$ cat src/rtl/rom_instr_sequencer_if.sv
// Opcode bus between the instruction sequencer (master) and the RAM/ALU
// block (slave).
//   opcode       : opcode word, 0 while no instruction is executing
//   operand      : operand word, 0 while no instruction is executing
//   write_data   : copy of operand while executing, else 0
//   read_enable  : one-cycle strobe for read-class instructions
//   write_enable : one-cycle strobe for write-class instructions
//   read_data    : slave return data, combinational while read_enable is high
interface rom_instr_sequencer_if #(
    parameter int DATA_WIDTH = 16
);
    logic [DATA_WIDTH-1:0] opcode;
    logic [DATA_WIDTH-1:0] operand;
    logic [DATA_WIDTH-1:0] write_data;
    logic                  read_enable;
    logic                  write_enable;
    logic [DATA_WIDTH-1:0] read_data;

    modport master (
        output opcode, operand, write_data, read_enable, write_enable,
        input  read_data
    );

    modport slave (
        input  opcode, operand, write_data, read_enable, write_enable,
        output read_data
    );
endinterface

$ cat src/rtl/rom_instr_sequencer.sv
// rom_instr_sequencer: fetch/issue stage in front of the RAM block.
// Each instruction is two ROM words (opcode, operand), fetched in a fixed
// four-cycle loop FETCH0 -> FETCH1 -> FETCH2 -> EXEC. In EXEC the words are
// presented on the opcode bus with a one-cycle read or write strobe; HALT
// (opcode[15:8]==0x00) and JUMP (opcode[15:12]==0xF) are handled locally.
//
// Ports:
//   clk, reset   : clock, synchronous active-high reset
//   start        : run from pc 0 (accepted in IDLE/HALTED, and PAUSED)
//   step         : (SEQ_SINGLE_STEP_EN only) resume from PAUSED
//   rom_addr     : ROM word address; rom_data returns one cycle later
//   rom_data     : ROM read data
//   bus          : opcode bus master (opcode/operand/write_data/strobes/read_data)
//   result       : last read_data captured by a read-class instruction
//   result_valid : one-cycle pulse the cycle after a capture
//   pc           : address of the current instruction
//   busy         : high in FETCH0..EXEC
//   halted       : high in HALTED
//   retired      : executed-instruction count, wraps at 16 bits
//
// Optional build macro SEQ_SINGLE_STEP_EN adds the step input and a PAUSED
// state entered after every non-HALT instruction.
module rom_instr_sequencer #(
    parameter int DATA_WIDTH = 16,
    parameter int ADDR_W     = 8
) (
    input  logic                  clk,
    input  logic                  reset,
    input  logic                  start,
`ifdef SEQ_SINGLE_STEP_EN
    input  logic                  step,
`endif
    output logic [ADDR_W-1:0]     rom_addr,
    input  logic [DATA_WIDTH-1:0] rom_data,
    rom_instr_sequencer_if.master bus,
    output logic [DATA_WIDTH-1:0] result,
    output logic                  result_valid,
    output logic [ADDR_W-1:0]     pc,
    output logic                  busy,
    output logic                  halted,
    output logic [15:0]           retired
);

    typedef enum logic [2:0] {
        S_IDLE, S_FETCH0, S_FETCH1, S_FETCH2, S_EXEC, S_HALTED
`ifdef SEQ_SINGLE_STEP_EN
        , S_PAUSED
`endif
    } state_t;

    state_t                r_state;
    logic [ADDR_W-1:0]     r_pc;
    logic [ADDR_W-1:0]     r_rom_addr;
    logic [DATA_WIDTH-1:0] r_opcode_q;
    logic [DATA_WIDTH-1:0] r_opcode;
    logic [DATA_WIDTH-1:0] r_operand;
    logic [DATA_WIDTH-1:0] r_wdata;
    logic                  r_wr_en;
    logic                  r_rd_en;
    logic [DATA_WIDTH-1:0] r_result;
    logic                  r_result_valid;
    logic [15:0]           r_retired;

    logic [ADDR_W-1:0]     w_pc_seq;
    logic [ADDR_W-1:0]     w_pc_next;

    function automatic logic f_is_write(input logic [7:0] hi);
        return (hi == 8'h31) || (hi == 8'h41) || (hi == 8'h11);
    endfunction

    function automatic logic f_is_read(input logic [7:0] hi);
        return (hi == 8'h42) || (hi == 8'h12);
    endfunction

    function automatic logic f_is_halt(input logic [7:0] hi);
        return hi == 8'h00;
    endfunction

    function automatic logic f_is_jump(input logic [7:0] hi);
        return hi[7:4] == 4'hF;
    endfunction

    // Sequential advance wraps naturally at 2^ADDR_W.
    assign w_pc_seq  = r_pc + ADDR_W'(2);
    // r_operand holds operand_q throughout EXEC, which is when this is used.
    assign w_pc_next = f_is_jump(r_opcode_q[15:8]) ? r_operand[ADDR_W-1:0] : w_pc_seq;

    always_ff @(posedge clk) begin
        if (reset) begin
            r_state        <= S_IDLE;
            r_pc           <= '0;
            r_rom_addr     <= '0;
            r_opcode_q     <= '0;
            r_opcode       <= '0;
            r_operand      <= '0;
            r_wdata        <= '0;
            r_wr_en        <= 1'b0;
            r_rd_en        <= 1'b0;
            r_result       <= '0;
            r_result_valid <= 1'b0;
            r_retired      <= '0;
        end else begin
            r_result_valid <= 1'b0;
            case (r_state)
                S_IDLE, S_HALTED: begin
                    if (start) begin
                        r_pc       <= '0;
                        r_rom_addr <= '0;
                        r_state    <= S_FETCH0;
                    end
                end
`ifdef SEQ_SINGLE_STEP_EN
                S_PAUSED: begin
                    if (start) begin
                        r_pc       <= '0;
                        r_rom_addr <= '0;
                        r_state    <= S_FETCH0;
                    end else if (step) begin
                        // rom_addr already points at the updated pc
                        r_state <= S_FETCH0;
                    end
                end
`endif
                S_FETCH0: begin
                    r_rom_addr <= r_pc + 1'b1;
                    r_state    <= S_FETCH1;
                end
                S_FETCH1: begin
                    r_opcode_q <= rom_data;
                    r_state    <= S_FETCH2;
                end
                S_FETCH2: begin
                    // Load bus outputs and strobes so they are registered in EXEC.
                    r_opcode  <= r_opcode_q;
                    r_operand <= rom_data;
                    r_wdata   <= rom_data;
                    r_wr_en   <= f_is_write(r_opcode_q[15:8]);
                    r_rd_en   <= f_is_read(r_opcode_q[15:8]);
                    r_state   <= S_EXEC;
                end
                S_EXEC: begin
                    r_opcode  <= '0;
                    r_operand <= '0;
                    r_wdata   <= '0;
                    r_wr_en   <= 1'b0;
                    r_rd_en   <= 1'b0;
                    r_retired <= r_retired + 16'd1;
                    if (r_rd_en) begin
                        r_result       <= bus.read_data;
                        r_result_valid <= 1'b1;
                    end
                    if (f_is_halt(r_opcode_q[15:8])) begin
                        r_state <= S_HALTED;
                    end else begin
                        r_pc       <= w_pc_next;
                        r_rom_addr <= w_pc_next;
`ifdef SEQ_SINGLE_STEP_EN
                        r_state    <= S_PAUSED;
`else
                        r_state    <= S_FETCH0;
`endif
                    end
                end
                default: r_state <= S_IDLE;
            endcase
        end
    end

    assign rom_addr         = r_rom_addr;
    assign pc               = r_pc;
    assign result           = r_result;
    assign result_valid     = r_result_valid;
    assign retired          = r_retired;
    assign busy             = (r_state == S_FETCH0) || (r_state == S_FETCH1) ||
                              (r_state == S_FETCH2) || (r_state == S_EXEC);
    assign halted           = (r_state == S_HALTED);

    assign bus.opcode       = r_opcode;
    assign bus.operand      = r_operand;
    assign bus.write_data   = r_wdata;
    // Strobes are masked while reset is held so an aborted instruction never issues.
    assign bus.write_enable = r_wr_en & ~reset;
    assign bus.read_enable  = r_rd_en & ~reset;

endmodule

$ cat src/flat_wrapper.sv
// flat-port wrapper written by rule: the top's interface ports become plain ports
module rom_instr_sequencer_flat 
#(
    parameter int DATA_WIDTH = 16,
    parameter int ADDR_W     = 8
)
  (clk, reset, start, rom_addr, rom_data, result, result_valid, pc, busy, halted, retired, bus_opcode, bus_operand, bus_write_data, bus_read_enable, bus_write_enable, bus_read_data);
  rom_instr_sequencer_if #(.DATA_WIDTH(DATA_WIDTH)) bus_i ();
  input  logic clk;
  input  logic reset;
  input  logic start;
  output logic [ADDR_W-1:0] rom_addr;
  input  logic [DATA_WIDTH-1:0] rom_data;
  output logic [DATA_WIDTH-1:0] result;
  output logic result_valid;
  output logic [ADDR_W-1:0] pc;
  output logic busy;
  output logic halted;
  output logic [15:0] retired;
  output wire logic [$bits(bus_i.opcode)-1:0] bus_opcode;
  output wire logic [$bits(bus_i.operand)-1:0] bus_operand;
  output wire logic [$bits(bus_i.write_data)-1:0] bus_write_data;
  output wire logic [$bits(bus_i.read_enable)-1:0] bus_read_enable;
  output wire logic [$bits(bus_i.write_enable)-1:0] bus_write_enable;
  input wire logic [$bits(bus_i.read_data)-1:0] bus_read_data;
  assign bus_opcode = bus_i.opcode;
  assign bus_operand = bus_i.operand;
  assign bus_write_data = bus_i.write_data;
  assign bus_read_enable = bus_i.read_enable;
  assign bus_write_enable = bus_i.write_enable;
  assign bus_i.read_data = bus_read_data;
  rom_instr_sequencer #(.DATA_WIDTH(DATA_WIDTH), .ADDR_W(ADDR_W)) u_core (.clk(clk), .reset(reset), .start(start), .rom_addr(rom_addr), .rom_data(rom_data), .bus(bus_i), .result(result), .result_valid(result_valid), .pc(pc), .busy(busy), .halted(halted), .retired(retired));
endmodule
$ cat config.mk
export PLATFORM = asap7
export DESIGN_NAME = rom_instr_sequencer_flat
export DESIGN_NICKNAME = d
export VERILOG_FILES = /design/src/rtl/rom_instr_sequencer_if.sv /design/src/rtl/rom_instr_sequencer.sv /design/src/flat_wrapper.sv
export SDC_FILE = /design/constraint.sdc
export NUM_CORES = 1
export LEC_CHECK = 0
export BUFFER_PORTS_ARGS = -buffer_cell BUFx2_ASAP7_75t_R
export CORE_ASPECT_RATIO = 2
export CORE_UTILIZATION = 59
export CORNER = BC
export DETAILED_ROUTE_END_ITERATION = 8
export PLACE_DENSITY = 0.88
export SYNTH_ARGS = -nofsm -noshare
export SYNTH_HDL_FRONTEND = slang
export SYNTH_SLANG_ARGS = --single-unit
$ cat constraint.sdc
# times in ps, capacitances in fF
create_clock -name clk -period 500 [get_ports clk]
set_clock_uncertainty 20 [all_clocks]
set_input_delay 150 -clock clk [delete_from_list [all_inputs] [get_ports clk]]
set_output_delay 150 -clock clk [all_outputs]
set_load 10 [all_outputs]
## Word level (Yosys, flattened, before mapping)

Index checks and enable logic that the tools add are counted.

| word-level totals | value |
|---|---|
| word-level logic and storage cells | 60 |
| bits in registers | 102 |
| input port bits | 35 |
| output and inout bits | 101 |

| cells by class | value |
|---|---|
| eq/ne operators | 13 |
| $add $sub $neg | 3 |
| bitwise operators | 4 |
| mux-type cells | 13 |
| reduce and logical (&&, ||, !) cells | 16 |

Operator list:

| kind | count |
|---|---|
| case mux 16 bit (2 select lines) | 2 |
| 2-to-1 mux 8 bit | 3 |
| case mux 8 bit (3 select lines) | 1 |
| adder 16 x 1 -> 16 bit, second input constant | 1 |
| equality test 8 x 5 -> 1 bit, second input constant | 2 |
| equality test 8 x 7 -> 1 bit, second input constant | 2 |
| case mux 8 bit (2 select lines) | 1 |
| case mux 3 bit (5 select lines) | 1 |
| adder 8 x 1 -> 8 bit, second input constant | 1 |
| adder 8 x 2 -> 8 bit, second input constant | 1 |
| equality test 8 x 6 -> 1 bit, second input constant | 1 |
| zero test 8 bit | 1 |
| equality test 3 x 2 -> 1 bit, second input constant | 2 |
| equality test 3 bit, second input constant | 2 |
| logical OR 1 bit | 6 |
| 2-to-1 mux 3 bit | 2 |
| AND reduction 3 bit | 2 |
| equality test 4 bit, second input constant | 1 |
| inequality test 2 bit, second input constant | 2 |
| case mux 1 bit (2 select lines) | 2 |
| nonzero test 2 bit | 2 |
| OR reduction 2 bit | 2 |
| equality test 3 x 1 -> 1 bit, second input constant | 1 |
| zero test 3 bit | 1 |
| other kinds (5) | 7 |

## Longest topological paths before layout

Gate-level depths: netlist (run 1).

| depth | value |
|---|---|
| word-level depth | 4 |
| depth in mapped cells | 8 |
| gate-level depth less buffers | 5 |

## Least setup slack after synthesis (run 1)

No wires, ideal clock.

| path | value |
|---|---|
| path type | input to output |
| from | input port reset |
| to | output port bus_read_enable |
| data required time | 330.0 ps |
| slack | 128.2 ps |
| arrival time | 201.8 ps |
| stages on the path | 2 |
| buffers on the path | 1 |
| path through | BUFx2 -> NOR2x1 |

| on the way | value |
|---|---|
| longest elaborated chain between the ends | 2 |

Ends and longest elaborated chain:

| what | RTL line | RTL |
|---|---|---|
| start, declared | flat_wrapper.sv:10 | `input logic reset;` |
| inverter 1 bit | rom_instr_sequencer.sv:183 | `assign bus.read_enable = r_rd_en & ~reset;` |
| AND 1 bit | rom_instr_sequencer.sv:183 |  |
| end, declared | flat_wrapper.sv:23 | `output wire logic [$bits(bus_i.read_enable)-1:0] bus_read_enable;` |

No other way between the ends.

## Final worst setup path (run 1)

| path | value |
|---|---|
| from | register u_core.r_state[2] |
| to | output port halted |

| on the way | value |
|---|---|
| longest elaborated chain between the ends | 1 |

Ends and longest elaborated chain:

| what | RTL line | RTL |
|---|---|---|
| start, declared | rom_instr_sequencer.sv:51 | `state_t r_state;` |
| start signal, assigned | rom_instr_sequencer.sv:90 | `r_state <= S_IDLE;` |
| start signal, assigned | rom_instr_sequencer.sv:109 | `r_state <= S_FETCH0;` |
| start signal, assigned | rom_instr_sequencer.sv:126 | `r_state <= S_FETCH1;` |
| equality test 3 bit | rom_instr_sequencer.sv:176 | `assign halted = (r_state == S_HALTED);` |
| end, declared | flat_wrapper.sv:18 | `output logic halted;` |

No other way between the ends.

==> impl_metrics.py, run 1 <==
metrics = {
    "outcome": {
        "status": "finished clean",
    },
    "timing": {
        "fin_crit_sh": 0.806,
        "finalMaxSlewViolations": 0,
        "tightest_slew_ps": 198,
        "setup_viol": 0,
        "setup_ws_ps": 97.2,
        "setup_tns_ps": 0,
        "grt_setup_unrepaired": "no",
        "finalHoldViolCount": 0,
        "period_needed_ps": 403,
        "max_freq_ghz": 2.48,
        "maxSlewHeadroom": 0.381,
    },
    "grt": {
        "grt_max_degree": 58,
        "grt_pass1_wl_microns": 2160,
        "grt-ovfl-total": 0,
        "grt_pass1_vias": 4628,
        "track_usage": 0.0976,
    },
    "worst_hold_path": {
        "worstHoldPathType": "reg2reg",
        "worstHoldStart": "u_core.rom_addr[6]",
    },
    "final_layout": {
        "fillers": 579,
        "syn2layout_area_growth_pct": 16.3,
        "drive_gt1_frac": 0.407,
        "antennaDiodeCount": 0,
        "multi_input_area_sq_um": 32.4,
        "regArea_sq_um": 29.7,
        "post-route-util": 0.697,
        "nets": 693,
    },
    "power_and_ir_drop": {
        "peakVddDrop_mv": 3.23,
        "power_density_mw_per_mm2": 7800,
        "finalPower_mw": 0.641,
        "p_leak_nw": 52.0,
    },
    "setup_path": {
        "crit_path_cell_trace": "INVx1 > AND3x1 > BUFx2",
        "critical_path.max_fanout": 25,
        "slowest_delay_ps": 89,
        "critPathSlowestCell": "DFFHQNx1",
        "required_ps": 330,
        "path_class": "reg2out",
        "end_kind": "output pin",
        "r2r-start": "u_core.r_state[2]",
        "cp_data_arrival_time_ps": 233,
        "worstSetupStartpoint": "u_core.r_state[2]",
        "start_kind": "flop",
    },
    "synthesis": {
        "synth_top_area_frac": 0.421,
        "syn_inst": 568,
        "yosysWarningCount": 1,
        "syn_area_per_cell_sq_um": 0.124,
        "synthesis.nets": 603,
        "synth.cell_area_sq_um": 70.7,
        "synth_area_leader_cell": "DFFHQNx1",
        "yosys-top-cells-area": "DFFHQNx1, OA211x2, NAND2x1",
        "yosysSeqAreaShare": 0.421,
        "synth_cell_types": 32,
        "async_flop_share": 0,
        "synth_ff_type": "DFFHQNx1",
        "ys_ff_latch": 102,
    },
    "drt": {
        "routedWlPerCell_microns": 1.78,
        "avgViaCountPerCell": 6.60,
        "drtIter0Drc": 119,
        "drtAntennaViolNets": 0,
        "first_pass_iters": 4,
        "route.vias.total": 5128,
        "drt_wl_total_microns": 1390,
        "drc": 0,
    },
    "floorplanning": {
        "io_pins": 136,
        "die_w_microns": 9.74,
        "core_sq_um": 118,
        "die-area_sq_um": 170,
        "start_util": 0.599,
        "die_y_microns": 17.5,
        "rows": 57,
    },
    "cts": {
        "clkLatencyLatePin_ps": 50,
        "cts_setup_buffers": 0,
        "numCtsBuffers": 9,
        "path_clk_slew_ps": 24,
        "clock_sinks": 102,
        "cts_tree": "built",
        "clockBufferDepth": 2,
        "cts_resized": 0,
        "clockRootBuffer": "BUFx4",
        "htreeDepth": 3,
        "cts_hold_buf": 0,
    },
    "place": {
        "place_hpwl_microns": 1030,
        "dp_slack_ps": 119,
        "gp_congestion": 0.560,
        "numPortBuffers": 135,
    },
    "run": {
        "maxCapViolations": 0,
    },
}
stage by stage:
step | std cells | hold WS [ps] | instance area [sq um]
CTS | 777 | 26.2 | 82.2
floorplan | 568 | 24.4 | 70.7
global route | 777 | 28.1 | 82.2
detailed placement | 761 | 25.4 | 79.6
finish | 777 | 26.4 | 82.2
global placement | 761 | 25.6 | 79.6
cell families (layout without fill, tap and decap cells):
| logic type | count (synthesis) | after routing | synth area share |
|---|---|---|---|
| simple gates | 186 | 186 | 0.241 |
| flops | 102 | 102 | 0.421 |
| xor+xnor | 11 | 11 | 0.0252 |
| compound gates | 119 | 119 | 0.193 |
| buf+inv | 150 | 245 | 0.120 |
cells in the mapped netlist (7+ instances only):
library cell and number:
OAI22x1 18, OAI21x1 9, BUFx3 8, AND2x2 43, AND4x1 15, INVx1 93
OA211x2 44, OA21x2 7, AO21x1 30, OR3x1 16, AND3x1 22, DFFHQNx1 102
AO32x1 7, NOR2x1 9, XNOR2x2 8, OR2x2 8, NAND2x1 57, BUFx2 46
registers in the layout, indices dropped and copies added, names as in the netlist:
signal and count:
u_core.bus.opcode 16, u_core.bus.operand 16, u_core.r_opcode_q 16, u_core.result 16
u_core.retired 16, u_core.pc 8, u_core.rom_addr 8, u_core.r_state 3
u_core.r_rd_en 1, u_core.r_wr_en 1, u_core.result_valid 1
report_power, final:
| part | internal [mW] | total (mW) | switching (mW) | leakage [nW] |
|---|---|---|---|---|
| logic | 0.0412 | 0.105 | 0.0642 | 33.5 |
| registers | 0.322 | 0.335 | 0.0134 | 16.8 |
| clock network | 0.0819 | 0.200 | 0.119 | 1.71 |
path summary, 6_finish.rpt:
check        slack [ps]  cells after the start              endpoint
max reg2reg         129                      5  u_core.bus.opcode[5]
min                  26                      2    u_core.rom_addr[6]
min reg2reg          26                      2    u_core.rom_addr[6]
max                  97                      3                halted
cells in the final DEF, fill, tap and decap left out, types with 2 or more instances in the layout:
cell | netlist | layout
OR4x1 | 6 | 6
CKINVDCx5p33 | 0 | 2
INVx1 | 93 | 92
AND4x1 | 15 | 15
AO21x1 | 30 | 30
OA21x2 | 7 | 7
BUFx4 | 0 | 9
OAI21x1 | 9 | 9
BUFx2 | 46 | 135
OR5x1 | 4 | 4
XOR2x2 | 2 | 2
INVx5 | 0 | 3
OR2x2 | 8 | 8
AND3x1 | 22 | 22
OA211x2 | 44 | 44
NAND2x1 | 57 | 57
NAND2x2 | 2 | 2
AND2x2 | 43 | 43
AO32x1 | 7 | 7
NOR2x1 | 9 | 9
OAI22x1 | 18 | 18
OR3x1 | 16 | 16
DFFHQNx1 | 102 | 102
XNOR2x2 | 8 | 8
AND5x1 | 2 | 2
metal layers:
metal | global-route usage | routed length (microns) | part of all wire
M7 | 0 | 0 | 0
M6 | 0 | 0 | 0
M4 | 0.0380 | 143 | 0.10
M2 | 0.212 | 521 | 0.38
M3 | 0.196 | 671 | 0.48
M5 | 0.0292 | 48 | 0.035
area by class of cell:
cell class                 count  area share
inverter                      93      0.0497
clock inverter                 6      0.0154
sequential                   102       0.362
tap                          114      0.0404
timing repair buffer         136       0.121
clock buffer                  10      0.0165
multi-input combinational    316       0.395
worst max-delay path, delay by kind of cell, from the launching register on:
kind          cells  cell delay [ps]
flops             1               89
simple gates      1               25
buf+inv           2               64
No activity file was read; power rests on OpenSTA's default activity.
==> run 2: changes to the inputs <==
--- a/config.mk
+++ b/config.mk
@@ -5,12 +5,13 @@
 export SDC_FILE = /design/constraint.sdc
 export NUM_CORES = 1
 export LEC_CHECK = 0
+export ABC_AREA = 1
 export BUFFER_PORTS_ARGS = -buffer_cell BUFx2_ASAP7_75t_R
 export CORE_ASPECT_RATIO = 2
-export CORE_UTILIZATION = 59
+export CORE_UTILIZATION = 50
 export CORNER = BC
 export DETAILED_ROUTE_END_ITERATION = 8
-export PLACE_DENSITY = 0.88
+export PLACE_DENSITY = 0.79
 export SYNTH_ARGS = -nofsm -noshare
 export SYNTH_HDL_FRONTEND = slang
 export SYNTH_SLANG_ARGS = --single-unit
==> constraint.sdc (replaced) <==
# times in ps, capacitances in fF
create_clock -name clk -period 340 [get_ports clk]
set_clock_uncertainty 20 [all_clocks]
set_input_delay 102 -clock clk [delete_from_list [all_inputs] [get_ports clk]]
set_output_delay 102 -clock clk [all_outputs]
set_load 10 [all_outputs]
==> impl_metrics.py, run 2 <==
metrics = {
    "outcome": {
        "status": "finished clean",
    },
    "synthesis": {
        "synth_cell_types": 30,
        "synth.most_common_cell": "INVx1",
        "ys_ff_latch": 102,
        "yosys-top-cells-count": "INVx1, DFFHQNx1, NAND2x1",
        "yosysSeqAreaShare": 0.388,
        "syn_inst": 631,
        "yosys-top-cells-area": "DFFHQNx1, NAND2x1, INVx1",
        "synthesis.nets": 666,
        "synth_area_leader_cell": "DFFHQNx1",
        "syn_area_per_cell_sq_um": 0.122,
        "synth_ff_type": "DFFHQNx1",
        "synth.cell_area_sq_um": 76.7,
        "async_flop_share": 0,
        "synth_top_area_frac": 0.388,
        "yosysWarningCount": 1,
    },
    "grt": {
        "grtUsagem3": 0.229,
        "use_m2": 0.175,
        "grt_max_degree": 72,
        "top_usage_layer": "M3",
        "track_usage": 0.0999,
        "grt_pass1_wl_microns": 2670,
        "grt_pass1_vias": 5663,
        "grt-ovfl-total": 0,
        "grtUsagem4": 0.0258,
    },
    "floorplanning": {
        "rows": 64,
        "die_y_microns": 19.5,
        "start_util": 0.511,
        "die-area_sq_um": 210,
        "io_pins": 136,
        "core_sq_um": 150,
        "die_w_microns": 10.8,
    },
    "drt": {
        "drt_wl_total_microns": 1690,
        "avgViaCountPerCell": 6.51,
        "drtAntennaViolNets": 0,
        "drc": 0,
        "drtIter0Drc": 128,
        "route.vias.total": 5661,
        "first_pass_iters": 4,
        "routedWlPerCell_microns": 1.95,
    },
    "setup_path": {
        "required_ps": 218,
        "crit_end": "busy",
        "worstSetupStartpoint": "u_core.r_state[2]",
        "reg2reg_slack_ps": 54,
        "r2r-start": "u_core.r_state[2]",
        "critical_path.max_fanout": 19,
        "path_class": "reg2out",
        "rr_worst_depth": 11,
        "start_kind": "flop",
        "cp_data_arrival_time_ps": 211,
        "end_kind": "output pin",
        "r2r_end": "u_core.pc[1]",
    },
    "timing": {
        "period_needed_ps": 333,
        "tightest_slew_ps": 134,
        "max_freq_ghz": 3.00,
        "setup_viol": 0,
        "finalMaxSlewViolations": 0,
        "fin_crit_sh": 0.979,
        "maxSlewHeadroom": 0.580,
        "grt_setup_unrepaired": "no",
        "finalHoldViolCount": 0,
        "setup_tns_ps": 0,
    },
    "final_layout": {
        "fillers": 830,
        "final_common_cell": "BUFx2",
        "post-route-util": 0.602,
        "nets": 771,
        "final_cell_mix": "BUFx2, INVx1, DFFHQNx1",
        "antennaDiodeCount": 0,
        "drive_gt1_frac": 0.374,
        "syn2layout_area_growth_pct": 17.8,
    },
    "cts": {
        "htreeDepth": 3,
        "clockBufferDepth": 2,
        "numCtsBuffers": 9,
        "path_clk_slew_ps": 26,
        "clockRootBuffer": "BUFx4",
        "clock_sinks": 102,
        "cts_tree": "built",
        "cts_hold_buf": 0,
        "clkLatencyLatePin_ps": 52,
    },
    "power_and_ir_drop": {
        "p_leak_nw": 57.5,
        "pwr-share-seq": 0.470,
        "p_sw_frac": 0.320,
        "pwr-share-clk": 0.321,
        "internal_power_mw": 0.711,
        "peakVddDrop_mv": 3.63,
        "p_sw_mw": 0.334,
        "pwr-share-comb": 0.209,
        "power_density_mw_per_mm2": 11600,
    },
    "run": {
        "maxCapViolations": 0,
    },
    "place": {
        "numPortBuffers": 135,
        "gp_congestion": 0.586,
        "place_hpwl_microns": 1320,
    },
    "worst_hold_path": {
        "worstHoldPathType": "reg2reg",
    },
}
==> run 2: cell types whose count changed after synthesis, sizes merged, moves of 16 or more <==
cell   delta
NOR2     +39
AOI21    +32
AO32     +23
INV      +19
OAI22    -17
OR4      +16
==> run 2: cells by family after synthesis <==
group                     synth area share
DFF                                  0.388
xor gates and xnor gates            0.0167
buffers and inverters                0.119
AOI/OAI and AO/OA                    0.219
and+or+nand+nor                      0.258
==> run 2: cell type report <==
type	instances	area, sq um	area share
Multi-Input combinational cell	363	37.9	0.419
Sequential cell	102	29.8	0.329
Timing Repair Buffer	148	11.1	0.123
Inverter	112	5.06	0.0559
Tap cell	128	3.73	0.0413
Clock buffer	12	1.91	0.0211
Clock inverter	4	0.889	0.00984
==> run 2: repair_timing <==
action,4_1_cts,5_1_grt
setup buffers,0,2
setup endpoints to repair,1,1
gates resized for setup,3,4
==> run 2: metal layers <==
metal	vias up	wire [microns]	share of wire
M1	2258	-	-
M2	2985	511	0.30
M3	310	954	0.56
M4	108	117	0.069
M5	0	111	0.066
M6	0	0	0
M7	-	0	0
==> run 2: worst max-delay path: stages, from the launching register on <==
cell	delay (ps)
DFFHQNx2	56
BUFx6f	19
INVx8	8
NAND2x1	10
NOR2x1	12
OR4x1	31
BUFx4f	21
==> run 2: worst min path at each step <==
stage | startpoint | endpoint | cells past startpoint
after floorplan | u_core.retired[1] | u_core.retired[1] | 1
after CTS | u_core.retired[1] | u_core.retired[1] | 1
after global placement | u_core.retired[1] | u_core.retired[1] | 1
final | u_core.retired[1] | u_core.retired[1] | 1
after detailed placement | u_core.retired[1] | u_core.retired[1] | 1
after global routing | u_core.retired[1] | u_core.retired[1] | 1
==> run 2: power groups by stage <==
| stage | logic, mW | clock network (mW) | registers [mW] |
|---|---|---|---|
| after CTS | 0.216 | 0.336 | 0.491 |
| after detailed placement | 0.215 | 0 | 0.510 |
| after floorplan | 0.184 | 0 | 0.506 |
| final | 0.219 | 0.335 | 0.492 |
| after global placement | 0.212 | 0 | 0.510 |
| after global routing | 0.226 | 0.347 | 0.493 |
==> run 2: metrics by stage <==
step	cell area [sq um]	total power, mW	hold WS, ps	setup WS (ps)	std cells
detailed placement	87.3	0.725	19.6	52.0	851
CTS	90.1	1.04	20.2	3.85	867
finish	90.4	1.05	20.4	6.99	869
global route	90.4	1.07	22.0	0.906	869
floorplan	76.7	0.689	18.0	27.1	631
global placement	87.3	0.722	19.2	53.5	851
==> run 3: changes to the inputs <==
--- a/config.mk
+++ b/config.mk
@@ -12,6 +12,7 @@
 export CORNER = BC
 export DETAILED_ROUTE_END_ITERATION = 8
 export PLACE_DENSITY = 0.79
+export SETUP_SLACK_MARGIN = 30.0
 export SYNTH_ARGS = -nofsm -noshare
 export SYNTH_HDL_FRONTEND = slang
 export SYNTH_SLANG_ARGS = --single-unit
==> constraint.sdc (replaced) <==
# times in ps, capacitances in fF
create_clock -name clk -period 340 [get_ports clk]
set_clock_uncertainty 20 [all_clocks]
set_input_delay 102 -clock clk [delete_from_list [all_inputs] [get_ports clk]]
set_output_delay 102 -clock clk [all_outputs]
set_load 1 [all_outputs]
==> impl_metrics.py, run 3 (synthesis results as in run 2) <==
metrics = {
    "outcome": {
        "status": "finished clean",
    },
    "setup_path": {
        "critPathSlowestCell": "DFFHQNx2",
        "path_class": "reg2out",
        "cp_data_arrival_time_ps": 185,
        "crit_path_cell_trace": "BUFx6f > BUFx6f > AND3x1 > OR4x1 > BUFx3",
        "r2r_end": "u_core.pc[2]",
        "critical_path.max_fanout": 2,
        "worstSetupStartpoint": "u_core.r_state[2]",
        "slowest_delay_ps": 50,
        "start_kind": "flop",
        "rr_worst_depth": 12,
        "r2r-start": "u_core.r_state[2]",
        "required_ps": 218,
        "cpMostUsedCell": "BUFx6f",
        "end_kind": "output pin",
        "reg2reg_slack_ps": 60,
    },
    "final_layout": {
        "nets": 779,
        "antennaDiodeCount": 0,
        "drive_gt1_frac": 0.382,
        "syn2layout_area_growth_pct": 17.7,
        "final_cell_mix": "BUFx2, INVx1, DFFHQNx1",
        "post-route-util": 0.601,
        "final_common_cell": "BUFx2",
        "instances_no_fill": 877,
    },
    "grt": {
        "track_usage": 0.0981,
        "grt_pass1_wl_microns": 2640,
        "grt_pass1_vias": 5668,
        "grt-ovfl-total": 0,
        "grt_max_degree": 51,
    },
    "cts": {
        "htreeDepth": 3,
        "numCtsBuffers": 9,
        "cts_hold_buf": 0,
        "path_clk_slew_ps": 23,
        "clockBufferDepth": 2,
        "cts_tree": "built",
        "clockRootBuffer": "BUFx4",
        "clkLatencyLatePin_ps": 50,
        "clock_sinks": 102,
    },
    "power_and_ir_drop": {
        "finalPower_mw": 0.954,
        "p_leak_nw": 58.1,
        "peakVddDrop_mv": 3.14,
        "power_density_mw_per_mm2": 10600,
    },
    "timing": {
        "setup_tns_ps": 0,
        "maxSlewHeadroom": 0.643,
        "max_freq_ghz": 3.26,
        "period_needed_ps": 306,
        "fin_crit_sh": 0.901,
        "finalHoldViolCount": 0,
        "setup_viol": 0,
        "tightest_slew_ps": 114,
        "grt_setup_unrepaired": "yes",
        "finalMaxSlewViolations": 0,
    },
    "drt": {
        "route.vias.total": 5781,
        "first_pass_iters": 4,
        "drt_wl_total_microns": 1670,
        "drtIter0Drc": 152,
        "routedWlPerCell_microns": 1.90,
        "avgViaCountPerCell": 6.59,
        "drc": 0,
        "drtAntennaViolNets": 0,
    },
    "floorplanning": {
        "die-area_sq_um": 210,
        "die_y_microns": 19.5,
        "die_w_microns": 10.8,
        "rows": 64,
        "core_sq_um": 150,
        "start_util": 0.511,
        "io_pins": 136,
    },
    "worst_hold_path": {
        "worstHoldStart": "u_core.retired[1]",
        "worstHoldPathType": "reg2reg",
        "min_path_cells": 1,
        "min_to": "u_core.retired[1]",
    },
    "run": {
        "maxCapViolations": 0,
    },
    "place": {
        "dp_cells": 851,
        "place_hpwl_microns": 1290,
        "gp_congestion": 0.564,
        "numPortBuffers": 135,
    },
}
-- run 3: cell types whose count changed in the layout (fill, tap and decap cells not counted) --
cell | previous run | this run
BUFx2 | 134 | 135
BUFx6f | 2 | 4
BUFx3 | 11 | 18
BUFx12 | 0 | 2
BUFx4f | 2 | 1
NAND2x2 | 4 | 5
NAND2x1 | 68 | 67
CKINVDCx5p33 | 1 | 0
BUFx24 | 2 | 0
CKINVDCx6p67 | 1 | 0
INVx3 | 0 | 1
-- run 3: timing repair --
action | CTS | global route
setup buffers | 8 | 2
pin swaps | 2 | 2
endpoints found under the setup margin | 1 | 1
gates resized for setup | 9 | 0
-- run 3: routing by layer --
layer,track usage,part of all wire,routed length [microns],vias up
M1,-,-,-,2274
M2,0.174,0.30,505,3053
M3,0.222,0.55,921,330
M4,0.0294,0.076,127,124
M5,0.0475,0.069,115,0
M6,0,0,0,0
M7,0,0,0,-
-- run 3: final cells by class --
cell class	count	area (sq um)
Inverter	112	5.06
Tap cell	128	3.73
Fill cell	789	59.9
Timing Repair Buffer	156	11.9
Clock buffer	13	1.57
Sequential cell	102	29.8
Clock inverter	3	0.292
Multi-Input combinational cell	363	38.0
-- run 3: metrics by stage --
step	instance area, sq um	hold WS, ps	setup WS (ps)
finish	90.3	19.9	33.5
global route	90.3	21.8	27.6
CTS	90.2	20.2	30.4
detailed placement	87.3	19.7	49.3
global placement	87.3	19.3	50.6
floorplan	76.7	18.0	52.0
-- run 3: worst max-delay path, delay by kind of cell (launching register included) --
kind                   cells  cell delay, ps
AND/OR/NAND/NOR            2              38
flip-flops                 1              50
buffers and inverters      3              46
-- run 3: worst max path at each step --
stage | to | slack, ps | cells past startpoint
after global routing | busy | 28 | 5
after floorplan | busy | 52 | 7
final | busy | 34 | 5
after detailed placement | busy | 49 | 4
after global placement | busy | 51 | 4
after CTS | busy | 30 | 5
-- run 3: where the power goes --
part           internal, mW  switching [mW]
Clock                 0.121           0.156
Combinational        0.0747           0.112
Sequential            0.479          0.0114
